===== src/rtl/key_conditioner_if.sv =====
// Key conditioner bus: raw button levels and frame strobe in,
// conditioned key levels, edge pulses and frame snapshots out.
interface key_conditioner_if #(
    parameter int KEYS_W = 4
);
    logic [KEYS_W-1:0] keys_i;
    logic              new_frame_i;
    logic [KEYS_W-1:0] keys_o;
    logic [KEYS_W-1:0] press_o;
    logic [KEYS_W-1:0] release_o;
    logic [KEYS_W-1:0] keys_frame_o;
    logic [KEYS_W-1:0] taps_frame_o;

    modport master (
        output keys_i,
        output new_frame_i,
        input  keys_o,
        input  press_o,
        input  release_o,
        input  keys_frame_o,
        input  taps_frame_o
    );

    modport slave (
        input  keys_i,
        input  new_frame_i,
        output keys_o,
        output press_o,
        output release_o,
        output keys_frame_o,
        output taps_frame_o
    );
endinterface


===== src/rtl/key_conditioner.sv =====
// Push-button front end: per-key two-flop synchroniser, debounce counter,
// press/release pulses, and frame-aligned level and tap snapshots.
module key_conditioner #(
    parameter int KEYS_W          = 4,
    parameter int DEBOUNCE_CYCLES = 250000,
    parameter int KEYS_ACTIVE_LOW = 1
) (
    input  logic                clk_i,
    input  logic                rst_i,
    key_conditioner_if.slave    kif
);
    localparam int CNT_W = (DEBOUNCE_CYCLES < 1) ? 1 : $clog2(DEBOUNCE_CYCLES + 1);
    localparam logic [CNT_W-1:0]  CNT_LAST = CNT_W'(DEBOUNCE_CYCLES - 1);
    localparam logic [KEYS_W-1:0] INV_MASK = (KEYS_ACTIVE_LOW != 0) ? '1 : '0;

    logic [KEYS_W-1:0] raw;
    logic [KEYS_W-1:0] q1;
    logic [KEYS_W-1:0] q2;
    logic [KEYS_W-1:0] d;
    logic [KEYS_W-1:0] d_next;
    logic [CNT_W-1:0]  cnt      [KEYS_W];
    logic [CNT_W-1:0]  cnt_next [KEYS_W];
    logic [KEYS_W-1:0] press_q;
    logic [KEYS_W-1:0] press_next;
    logic [KEYS_W-1:0] release_q;
    logic [KEYS_W-1:0] release_next;
    logic [KEYS_W-1:0] acc;
    logic [KEYS_W-1:0] keys_frame_q;
    logic [KEYS_W-1:0] taps_frame_q;

    assign raw = kif.keys_i ^ INV_MASK;

    // Two-flop synchroniser on the normalised (1 = pressed) levels.
    always_ff @(posedge clk_i or negedge rst_i) begin
        if (!rst_i) begin
            q1 <= '0;
            q2 <= '0;
        end else begin
            q1 <= raw;
            q2 <= q1;
        end
    end

    // Per-key debounce decision: accept a change after DEBOUNCE_CYCLES stable cycles.
    always_comb begin
        d_next       = d;
        press_next   = '0;
        release_next = '0;
        for (int unsigned k = 0; k < KEYS_W; k++) begin
            cnt_next[k] = '0;
            if (q2[k] != d[k]) begin
                if (cnt[k] == CNT_LAST) begin
                    d_next[k]       = q2[k];
                    press_next[k]   = q2[k];
                    release_next[k] = ~q2[k];
                end else begin
                    cnt_next[k] = cnt[k] + 1'b1;
                end
            end
        end
    end

    // Debounce state, counters and one-cycle edge pulses.
    always_ff @(posedge clk_i or negedge rst_i) begin
        if (!rst_i) begin
            d         <= '0;
            press_q   <= '0;
            release_q <= '0;
            for (int unsigned k = 0; k < KEYS_W; k++) begin
                cnt[k] <= '0;
            end
        end else begin
            d         <= d_next;
            press_q   <= press_next;
            release_q <= release_next;
            for (int unsigned k = 0; k < KEYS_W; k++) begin
                cnt[k] <= cnt_next[k];
            end
        end
    end

    // Frame snapshots and tap accumulator.
    // The accumulator collects acceptances as they happen (press_next), so an
    // acceptance on a strobe edge lands in that strobe's taps, and the press_o
    // pulse that follows is already accounted for and cannot leak into the
    // next window.
    always_ff @(posedge clk_i or negedge rst_i) begin
        if (!rst_i) begin
            acc          <= '0;
            keys_frame_q <= '0;
            taps_frame_q <= '0;
        end else if (kif.new_frame_i) begin
            keys_frame_q <= d;
            taps_frame_q <= acc | press_next;
            acc          <= '0;
        end else begin
            acc <= acc | press_next;
        end
    end

    assign kif.keys_o       = d;
    assign kif.press_o      = press_q;
    assign kif.release_o    = release_q;
    assign kif.keys_frame_o = keys_frame_q;
    assign kif.taps_frame_o = taps_frame_q;
endmodule


===== src/flat_wrapper.sv =====
// flat-port wrapper written by rule: the top's interface ports become plain ports
module key_conditioner_flat 
#(
    parameter int KEYS_W          = 4,
    parameter int DEBOUNCE_CYCLES = 250000,
    parameter int KEYS_ACTIVE_LOW = 1
)
  (clk_i, rst_i, kif_keys_i, kif_new_frame_i, kif_keys_o, kif_press_o, kif_release_o, kif_keys_frame_o, kif_taps_frame_o);
  key_conditioner_if #(.KEYS_W(KEYS_W)) kif_i ();
  input  logic clk_i;
  input  logic rst_i;
  input wire logic [$bits(kif_i.keys_i)-1:0] kif_keys_i;
  input wire logic [$bits(kif_i.new_frame_i)-1:0] kif_new_frame_i;
  output wire logic [$bits(kif_i.keys_o)-1:0] kif_keys_o;
  output wire logic [$bits(kif_i.press_o)-1:0] kif_press_o;
  output wire logic [$bits(kif_i.release_o)-1:0] kif_release_o;
  output wire logic [$bits(kif_i.keys_frame_o)-1:0] kif_keys_frame_o;
  output wire logic [$bits(kif_i.taps_frame_o)-1:0] kif_taps_frame_o;
  assign kif_i.keys_i = kif_keys_i;
  assign kif_i.new_frame_i = kif_new_frame_i;
  assign kif_keys_o = kif_i.keys_o;
  assign kif_press_o = kif_i.press_o;
  assign kif_release_o = kif_i.release_o;
  assign kif_keys_frame_o = kif_i.keys_frame_o;
  assign kif_taps_frame_o = kif_i.taps_frame_o;
  key_conditioner #(.KEYS_W(KEYS_W), .DEBOUNCE_CYCLES(DEBOUNCE_CYCLES), .KEYS_ACTIVE_LOW(KEYS_ACTIVE_LOW)) u_core (.clk_i(clk_i), .rst_i(rst_i), .kif(kif_i));
endmodule

===== config.mk =====
export PLATFORM = asap7
export DESIGN_NAME = key_conditioner_flat
export DESIGN_NICKNAME = d
export VERILOG_FILES = /design/src/rtl/key_conditioner_if.sv /design/src/rtl/key_conditioner.sv /design/src/flat_wrapper.sv
export SDC_FILE = /design/constraint.sdc
export NUM_CORES = 1
export LEC_CHECK = 0
export ABC_AREA = 1
export BUFFER_PORTS_ARGS = -buffer_cell BUFx2_ASAP7_75t_R
export CAP_MARGIN = 20
export CORE_MARGIN = 2
export CORE_UTILIZATION = 30
export CORNER = WC
export DETAILED_ROUTE_END_ITERATION = 12
export MAX_ROUTING_LAYER = M5
export PLACE_DENSITY_LB_ADDON = 0.12
export SLEW_MARGIN = 10
export SYNTH_ARGS = -nofsm -noshare
export SYNTH_HDL_FRONTEND = slang
export SYNTH_SLANG_ARGS = --single-unit

===== constraint.sdc =====
# times in ps, capacitances in fF
create_clock -name clk_i -period 331 [get_ports clk_i]
set_input_delay 33.1 -clock clk_i [delete_from_list [all_inputs] [get_ports clk_i]]
set_output_delay 33.1 -clock clk_i [all_outputs]
set_load 2 [all_outputs]

Word level (Yosys, flattened, before mapping)
Cells that the tools add are included.
- $add $sub $neg: 4
- eq/ne operators: 8
- multiplexer cells: 25
- bitwise logic cells: 6
- reductions and logical operators: 4
- operators by type and width (operator ; number):
    $mux 18 ; 8
    $add 18x1->18 const B ; 4
    $eq 18x18->1 const B ; 4
    $mux 1 ; 16
    $reduce_and 2->1 ; 4
    $mux 4 ; 1
    $ne 1x1->1 ; 4
    $not 1->1 ; 4
    $not 4->4 ; 1
    $or 4x4->4 ; 1
- register bits: 104
- output and inout bits: 20
- word-level logic and storage cells: 62

Logic depth before layout (Yosys ltp)
Gate-level depths: netlist of run 1.
- word-level depth: 5
- mapped depth: 8
- mapped depth without buffers: 8

Worst setup path before layout of run 1
OpenSTA, ideal clock, no wires.
- path type: reg2reg
- from: register u_core.cnt[36] (netlist name)
- to: register u_core.cnt[48] (netlist name)
- library setup time: 35.5 ps
- data arrival time: 336.6 ps
- data required time: 295.5 ps
- slack: -41.1 ps
- cell stages (with the launch flop): 8
- path buffers: 0
- period minus slack after synthesis: 372.1 ps
- path through: DFFASRHQNx1 -> NOR2x2 -> NAND2x2 -> NOR2x2 -> NAND2x2 -> INVx2 -> NAND2x1 -> AND3x2
- RTL lines (what ; RTL line ; RTL):
    start: declaration ; key_conditioner.sv:21 ; logic [CNT_W-1:0] cnt [KEYS_W];
    start signal: indexed assignment ; key_conditioner.sv:77 ; cnt[k] <= cnt_next[k];

==> results.json, run 1 <==
{
  "period_needed_ps": 359,
  "holdCritPathClass": "in2reg",
  "dpl.hpwl_mm": 1.22,
  "status": "finished, violations left",
  "synthAdderAreaFrac_pct": 0,
  "diodes": 0,
  "grt_pass1_wl_mm": 2.69,
  "peakVddDrop_v": 0.00147,
  "fin_crit_sh_pct": 108,
  "grt_max_degree": 34,
  "finalSetupViolCount": 56,
  "worstPathMaxFanout": 6,
  "path_clk_slew_ps": 48,
  "track_usage_pct": 6.15,
  "tightest_slew_ps": 229,
  "yosys.area.top_type": "DFFASRHQNx1",
  "rsz0062_at_grt": "yes",
  "rows": 60,
  "viasPerCell": 5.53,
  "fin_setup_tns_ps": -792,
  "drive_above_1_share_pct": 39.7,
  "clk_path_buf_depth": 2,
  "r2r_start": "u_core.cnt[18]",
  "synth_top_cell_area_share_pct": 47.6,
  "grt_pass1_vias": 5877,
  "cts_tree": "built",
  "slew_headroom_pct": 28.5,
  "slew_violations": 0,
  "yosys.cell_types.count": 29,
  "ff2ff_setup_slack_ps": -28,
  "cap_violations": 0,
  "fin_cells": 1077,
  "seqCellArea_um2": 39.4,
  "die-area_um2": 425,
  "hp-start": "kif_new_frame_i",
  "critPathLaunchType": "flop",
  "synth_comb_area_leader": "simple AND/OR/NAND/NOR gates",
  "hold_viol": 0,
  "pwr_density_cell_nw_per_um2": 3460,
  "die_w_um": 20.6,
  "initial_core_util_pct": 30.9,
  "yosysSeqAreaShare_pct": 47.6,
  "worst-r2r-cell-count": 7,
  "synthSimpleGateAreaFrac_pct": 34.6,
  "synth_compound_area_share_pct": 10.1,
  "p_total_mw": 0.397,
  "postSynthAreaPerCell_um2": 0.139,
  "multiInputGateArea_um2": 40.3,
  "synth_cells": 595,
  "synthesis.area_um2": 82.8,
  "core_um2": 268,
  "htreeDepth": 3,
  "crit_required_ps": 407,
  "whs_path_depth": 2,
  "overflow": 0,
  "first_pass_iters": 4,
  "path_class": "reg2reg",
  "fillers": 1464,
  "clock_skew_ps": 8.32,
  "ys_top_cells_by_area": "DFFASRHQNx1 48%, NAND2x1 8.8%, NOR2x1 7.8%",
  "whs_endpoint": "u_core.kif.taps_frame_o[3]",
  "dieHeight_um": 20.6,
  "ant_nets": 0,
  "power_leakage_nw": 1340,
  "place_inst": 1008,
  "worstSetupEndpointType": "flop",
  "violations": "negative setup slack",
  "reg2reg_to": "u_core.cnt[26]",
  "wl_mm": 1.62,
  "synth-xor-area-share_pct": 1.16,
  "cts_root_buffer": "BUFx4",
  "clkLatencyLatePin_ps": 100,
  "ios": 27,
  "cts_sinks": 104,
  "cp.arrival_ps": 435,
  "pre_cts_slack_ps": -35.2,
  "area_growth_pct": 38.7,
  "wl_per_cell_um": 1.50,
  "drc": 0,
  "cts_buffers": 9,
  "nets": 959,
  "detail_route.iter0.violations": 73,
  "setup_ws_ps": -27.9,
  "synth-seq-cells": 104,
  "vias": 5961,
  "ys_warn_count": 1,
  "portBuffers": 26,
  "gp_congestion": 0.597,
  "fmax_ghz": 2.79
}
-- placed cells by master (no fill, tap or decap), types with 3 or more instances in the layout --
master / synthesis / routed
BUFx2: 2 / 182
DFFASRHQNx1: 104 / 104
TIEHIx1: 1 / 104
INVx1: 94 / 90
NAND2x1: 83 / 67
NOR2x1: 74 / 62
BUFx3: 1 / 43
AND3x1: 42 / 40
AOI21x1: 31 / 31
NAND2x2: 8 / 25
NOR2x2: 9 / 21
AND2x2: 24 / 21
AO21x1: 20 / 20
BUFx6f: 0 / 19
OAI21x1: 18 / 18
OR3x1: 16 / 16
INVx2: 9 / 12
NAND3x1: 11 / 11
BUFx4: 0 / 10
OA21x2: 9 / 9
INVx3: 4 / 6
AND3x2: 5 / 6
AND4x1: 8 / 6
XOR2x2: 5 / 5
OR4x1: 4 / 4
NOR3x1: 6 / 4
AND2x4: 0 / 3
-- kinds of logic (layout without fill, tap and decap cells) --
group,after synthesis,after routing
XOR/XNOR,6,6
AO/OA/AOI/OAI,78,78
buffers and inverters,112,370
AND/OR/NAND/NOR,294,295
other,1,104
flip-flops,104,104
-- registers in the layout (all words and copies together), names as in the netlist --
name                     count
u_core.kif.keys_o            4
u_core.q2                    4
u_core.kif.press_o           4
u_core.kif.keys_frame_o      4
u_core.q1                    4
u_core.kif.release_o         4
u_core.cnt                  72
u_core.acc                   4
u_core.kif.taps_frame_o      4
-- power by group --
| part | switching (mW) | total [mW] | internal, mW |
|---|---|---|---|
| combinational | 0.0304 | 0.0493 | 0.0178 |
| clock | 0.0993 | 0.172 | 0.0724 |
| sequential | 0.00321 | 0.176 | 0.173 |
| total | 0.133 | 0.397 | 0.263 |
-- what timing repair did --
item / in CTS / in global routing
pin swaps: 56 / 48
setup endpoints to repair: 66 / 86
gates cloned: 1 / 0
gates resized for setup: 53 / 19
setup buffers: 21 / 15
endpoints found under the hold margin: 37 / 0
hold buffers: 19 / 0
-- critical path: stages (launching register included) --
cell,delay [ps]
DFFASRHQNx1,108
NOR2x2,31
NAND2x2,42
BUFx6f,37
NOR2x2,17
NAND2x2,35
AND2x2,36
OA21x2,31
-- final cells by class --
cell class                 count  share of cell area, %
tap                          120                   3.05
clock inverter                 3                  0.229
multi-input combinational    379                   35.1
inverter                     108                   4.43
timing repair buffer         246                   17.5
clock buffer                  13                   1.37
tie                          104                   3.96
sequential                   104                   34.3
-- worst max-delay path by stage --
stage	from	to	slack, ps	depth (start not counted)
finish	u_core.cnt[18]	u_core.cnt[26]	-28	7
global route	u_core.cnt[19]	u_core.cnt[33]	-44	6
CTS	u_core.cnt[36]	u_core.cnt[53]	-32	8
detailed placement	u_core.cnt[3]	u_core.cnt[15]	-35	7
global placement	u_core.cnt[3]	u_core.cnt[15]	-30	7
floorplan	u_core.cnt[58]	u_core.cnt[67]	-37	7
-- stage by stage --
stage                     hold WS (ps)  utilization, %  area (um2)
after floorplan                   4.85               -        88.1
after global placement            44.7            39.6         106
after detailed placement          44.5            39.6         106
after CTS                         9.36            42.3         113
after global routing              8.79            42.9         115
final                             9.72            42.9         115
-- per-layer routing --
metal,global-route usage (%),vias up,wire length [um]
M1,-,2466,-
M2,10.3,3342,682
M3,10.2,119,842
M4,1.04,34,58
M5,1.25,0,34
M6,-,0,0
M7,-,-,0
-- cells in the mapped netlist --
library cell  instances
TIEHIx1               1
BUFx3                 1
OR2x2                 2
XOR2x2                5
NOR3x1                6
BUFx4f                1
INVx3                 4
AND4x1                8
NAND3x1              11
NAND2x1              83
NAND2x2               8
NOR2x2                9
AND3x2                5
AO21x1               20
OR4x1                 4
INVx1                94
OA21x2                9
INVx4                 1
NOR2x1               74
BUFx2                 2
AOI21x1              31
DFFASRHQNx1         104
NAND3x2               2
OR3x1                16
INVx2                 9
XNOR2x2               1
AND3x1               42
OAI21x1              18
AND2x2               24
(Power assumes the default switching activity.)
==> run 2: changes to the inputs <==
--- a/config.mk
+++ b/config.mk
@@ -14,6 +14,7 @@
 export DETAILED_ROUTE_END_ITERATION = 12
 export MAX_ROUTING_LAYER = M5
 export PLACE_DENSITY_LB_ADDON = 0.12
+export RECOVER_POWER = 100
 export SLEW_MARGIN = 10
 export SYNTH_ARGS = -nofsm -noshare
 export SYNTH_HDL_FRONTEND = slang
==> run 2 against run 1 <==
Compared with the run above: the flow still finishes with violations (negative setup slack); maximum frequency barely moved; largest cell class unchanged; global-route usage unchanged; worst setup slack is essentially flat; clock power hardly changed; power is essentially flat; sequential cell count unchanged; combinational power down 2%; worst hold slack got worse by 0.66 ps; die area did not move.
==> results.json, run 2 (synthesis gave the netlist of run 1 again) <==
{
  "drc": 0,
  "wl_mm": 1.62,
  "cts_tree": "built",
  "wl_per_cell_um": 1.50,
  "cts_buffers": 9,
  "rsz0062_at_grt": "yes",
  "holdCritPathClass": "in2reg",
  "peakVddDrop_v": 0.00147,
  "ant_nets": 0,
  "p_total_mw": 0.397,
  "crit_chain": "NOR2x2 > NAND2x2 > BUFx6f > NOR2x2 > NAND2x2 > AND2x2 > OA21x2",
  "rows": 60,
  "worst_path_max_delay_cell": "DFFASRHQNx1",
  "overflow": 0,
  "path_class": "reg2reg",
  "critPathLaunchType": "flop",
  "cp.arrival_ps": 435,
  "cts_root_buffer": "BUFx4",
  "track_usage_pct": 6.15,
  "cpLargestDelayFamily": "simple AND/OR/NAND/NOR gates",
  "pwr_density_cell_nw_per_um2": 3470,
  "regMostFlops": "u_core.cnt",
  "slew_violations": 0,
  "drive_above_1_share_pct": 39.4,
  "area_growth_pct": 38.2,
  "hold_viol": 0,
  "status": "finished, violations left",
  "dpl.hpwl_mm": 1.22,
  "wl_m3_um": 843,
  "wl_m4_um": 59,
  "wl_m2_um": 682,
  "tightest_slew_ps": 229,
  "core_um2": 268,
  "cp.buffers_inverters": 1,
  "power_leakage_nw": 1330,
  "grt_pass1_wl_mm": 2.69,
  "final_common_cell": "BUFx2",
  "crit_required_ps": 407,
  "slew_headroom_pct": 28.3,
  "fin_area_um2": 114,
  "period_needed_ps": 359,
  "ios": 27,
  "die-area_um2": 425,
  "largest_register_ff_count": 72,
  "dpl_cell_area_um2": 106,
  "vias": 5984,
  "fmax_ghz": 2.79,
  "portBuffers": 26,
  "viasPerCell": 5.56,
  "detail_route.iter0.violations": 56,
  "gp_congestion": 0.597,
  "htreeDepth": 3,
  "final_cell_mix": "186 x BUFx2, 104 x DFFASRHQNx1, 104 x TIEHIx1",
  "cap_violations": 0,
  "violations": "negative setup slack",
  "setup_ws_ps": -27.9,
  "clkLatencyLatePin_ps": 100,
  "fin_crit_sh_pct": 108,
  "nets": 959,
  "diodes": 0,
  "worstSetupEndpointType": "flop",
  "grt_pass1_vias": 5877,
  "slowest_delay_ps": 108,
  "first_pass_iters": 4,
  "dieHeight_um": 20.6,
  "worstPathMaxFanout": 6,
  "initial_core_util_pct": 30.9,
  "path_clk_slew_ps": 48,
  "die_w_um": 20.6,
  "clock_skew_ps": 8.33,
  "finalSetupViolCount": 61,
  "clk_path_buf_depth": 2,
  "grt_max_degree": 34,
  "cts_sinks": 104
}
==> run 2: worst paths after layout <==
kind                                 start                    endpoint  depth (start not counted)  slack [ps]
max in group asynchronous            rst_i              u_core.cnt[37]                          4         210
max                         u_core.cnt[18]              u_core.cnt[26]                          7         -28
min                        kif_new_frame_i  u_core.kif.taps_frame_o[3]                          2           9
min reg2reg                   u_core.q1[1]                u_core.q2[1]                          1          64
max reg2reg                 u_core.cnt[18]              u_core.cnt[26]                          7         -28
min in group asynchronous            rst_i               u_core.acc[2]                          4          17
==> run 2: worst register-to-register path, delay by kind of cell, from the launching register on <==
family                 cells  stage delay [ps]
AND/OR/NAND/NOR            5              162
flip-flops                 1              108
buffers and inverters      1               37
AO/OA/AOI/OAI              1               31
==> run 2: metal layers <==
metal	GRT usage, %	vias to the layer above	share of wire, %
M7	-	-	0
M6	-	0	0
M5	1.25	0	2.0
M4	1.04	32	3.6
M3	10.2	129	52
M2	10.3	3357	42
M1	-	2466	-
==> run 2: report_power, final <==
group          internal [mW]  switching [mW]
Combinational         0.0172          0.0303
Clock                 0.0724          0.0997
Sequential             0.173         0.00320
Total                  0.262           0.133
==> run 2: final cells by class <==
type	instances	area [um2]
clock inverters	3	0.262
repair buffers	246	19.8
fillers	1465	153
well taps	120	3.50
inverters	108	5.03
flip-flops and latches	104	39.4
multi-input cells	379	40.3
tie cells	104	4.55
clock buffers	13	1.57
==> run 2: what timing repair did <==
action,in CTS,in global routing
pin swaps,56,48
hold buffers,19,0
endpoints found under the setup margin,66,86
resized for setup,53,19
endpoints found under the hold margin,37,0
gates cloned,1,0
setup buffers,21,15
==> run 2: stage by stage <==
| step | setup slack (ps) | cells | utilization [%] | hold slack [ps] | TNS (ps) |
|---|---|---|---|---|---|
| after floorplan | -36.7 | 698 | - | 4.85 | -858 |
| after global routing | -44.2 | 1077 | 42.8 | 8.79 | -1810 |
| final | -27.9 | 1077 | 42.8 | 9.06 | -797 |
| after global placement | -30.3 | 1008 | 39.6 | 44.7 | -739 |
| after CTS | -31.8 | 1065 | 42.3 | 9.36 | -921 |
| after detailed placement | -35.2 | 1008 | 39.6 | 44.5 | -875 |
==> run 3: changes to the inputs <==
--- a/config.mk
+++ b/config.mk
@@ -15,6 +15,7 @@
 export MAX_ROUTING_LAYER = M5
 export PLACE_DENSITY_LB_ADDON = 0.12
 export RECOVER_POWER = 100
+export SETUP_SLACK_MARGIN = 15.0
 export SLEW_MARGIN = 10
 export SYNTH_ARGS = -nofsm -noshare
 export SYNTH_HDL_FRONTEND = slang
==> run 3 against run 2 <==
Compared with the run above: the flow still finishes with violations (negative setup slack); clock power barely moved; global-route usage rose by 0.098 points; worst hold slack worse by 3.8 ps.
==> results.json, run 3 (synthesis gave the netlist of run 1 again) <==
{
  "status": "finished, violations left",
  "violations": "negative setup slack",
  "drc": 0,
  "ant_nets": 0,
  "regMostFlops": "u_core.cnt",
  "vias": 6074,
  "place_inst": 1005,
  "path_class": "reg2reg",
  "largest_register_ff_count": 72,
  "track_usage_pct": 6.25,
  "grt_max_degree": 30,
  "grt_pass1_vias": 5928,
  "final_cell_mix": "185 x BUFx2, 104 x DFFASRHQNx1, 104 x TIEHIx1",
  "worstSetupEndpointType": "flop",
  "viasPerCell": 5.58,
  "wl_mm": 1.66,
  "dpl_cell_area_um2": 106,
  "hold_slack_ps": 5.29,
  "wl_m3_um": 856,
  "diodes": 0,
  "cp.arrival_ps": 430,
  "finalSetupViolCount": 63,
  "holdCritPathClass": "in2reg",
  "fillers": 1441,
  "overflow": 0,
  "cts_tree": "built",
  "cts_buffers": 9,
  "clkLatencyLatePin_ps": 99,
  "fin_cells": 1088,
  "cap_violations": 0,
  "peakVddDrop_v": 0.00146,
  "setup_ws_ps": -33.1,
  "portBuffers": 26,
  "fin_crit_sh_pct": 110,
  "die-area_um2": 425,
  "rows": 60,
  "cts_root_buffer": "BUFx4",
  "drive_above_1_share_pct": 40.2,
  "tightest_slew_ps": 200,
  "clk_path_buf_depth": 2,
  "area_growth_pct": 40.0,
  "cpLargestDelayFamily": "simple AND/OR/NAND/NOR gates",
  "power_leakage_nw": 1380,
  "clock_skew_ps": 7.86,
  "critPathLaunchType": "flop",
  "pre_cts_slack_ps": -31.8,
  "pwr_density_cell_nw_per_um2": 3430,
  "wl_m2_um": 718,
  "final_common_cell": "BUFx2",
  "fmax_ghz": 2.75,
  "grt_pass1_wl_mm": 2.75,
  "ios": 27,
  "wl_m4_um": 55,
  "dieHeight_um": 20.6,
  "seqCellArea_um2": 39.4,
  "rsz0062_at_grt": "yes",
  "path_clk_slew_ps": 44,
  "gp_congestion": 0.636,
  "wl_per_cell_um": 1.52,
  "crit_required_ps": 397,
  "htreeDepth": 3,
  "crit_chain": "NOR2x2 > NAND2x2 > BUFx3 > NOR2x2 > NAND2x2 > OR3x1 > AOI21x1",
  "dpl.hpwl_mm": 1.21,
  "slew_headroom_pct": 37.6,
  "core_um2": 268,
  "detail_route.iter0.violations": 69,
  "slew_violations": 0,
  "slowest_delay_ps": 116,
  "hold_viol": 0,
  "period_needed_ps": 364,
  "worst_path_max_delay_cell": "DFFASRHQNx1",
  "nets": 971,
  "worstPathMaxFanout": 6,
  "cp.buffers_inverters": 1,
  "die_w_um": 20.6,
  "first_pass_iters": 2,
  "multiInputGateArea_um2": 40.1,
  "initial_core_util_pct": 30.9,
  "fin_area_um2": 116,
  "cts_sinks": 104
}
-- run 3: cell types whose count changed in the layout (fill, tap and decap cells not counted), moves of 2 or more --
cell    previous run  this run
BUFx6f            16        26
INVx3              5         2
INVx2             10        15
INVx1             93        89
BUFx8              1         3
BUFx3             44        47
-- run 3: what timing repair did --
| item | 4_1_cts | 5_1_grt |
|---|---|---|
| gates cloned | 1 | 1 |
| hold buffers | 17 | 1 |
| hold endpoints to repair | 33 | 1 |
| resized for setup | 67 | 30 |
| pin swaps | 70 | 59 |
| setup endpoints to repair | 85 | 93 |
| setup buffers | 30 | 21 |
-- run 3: worst paths after layout --
kind / from / end / slack, ps / cells past startpoint
setup / recovery: u_core.cnt[18] / u_core.cnt[33] / -33 / 7
hold / removal: kif_new_frame_i / u_core.kif.taps_frame_o[2] / 5 / 2
setup reg to reg: u_core.cnt[18] / u_core.cnt[33] / -33 / 7
hold reg to reg: u_core.q1[0] / u_core.q2[0] / 70 / 1
max in group asynchronous: rst_i / u_core.cnt[63] / 224 / 4
min in group asynchronous: rst_i / u_core.kif.taps_frame_o[1] / 17 / 4
-- run 3: where the power goes --
| part | switching, mW | total (mW) | internal (mW) |
|---|---|---|---|
| registers | 0.00327 | 0.176 | 0.173 |
| logic | 0.0306 | 0.0501 | 0.0183 |
| clock network | 0.0954 | 0.171 | 0.0760 |
-- run 3: area by class of cell --
cell class	count	area share [%]
Tie cell	104	3.93
Multi-Input combinational cell	379	34.6
Tap cell	120	3.02
Clock inverter	1	0.0881
Sequential cell	104	34.0
Clock buffer	14	1.48
Timing Repair Buffer	258	18.5
Inverter	108	4.39
-- run 3: metrics by stage --
stage	util (%)	setup TNS (ps)	total power [mW]
3_3_place_gp	39.6	-638	0.226
5_1_grt	43.3	-2033	0.414
6_report	43.3	-1016	0.398
2_1_floorplan	-	-882	0.208
4_1_cts	42.4	-895	0.400
3_5_place_dp	39.6	-832	0.226
-- run 3: metal layers --
layer / track usage (%) / vias to the layer above / part of all wire [%]
M7: - / - / 0
M6: - / 0 / 0
M5: 1.21 / 0 / 1.7
M4: 0.888 / 29 / 3.3
M3: 10.2 / 137 / 52
M2: 10.9 / 3418 / 43
M1: - / 2490 / -
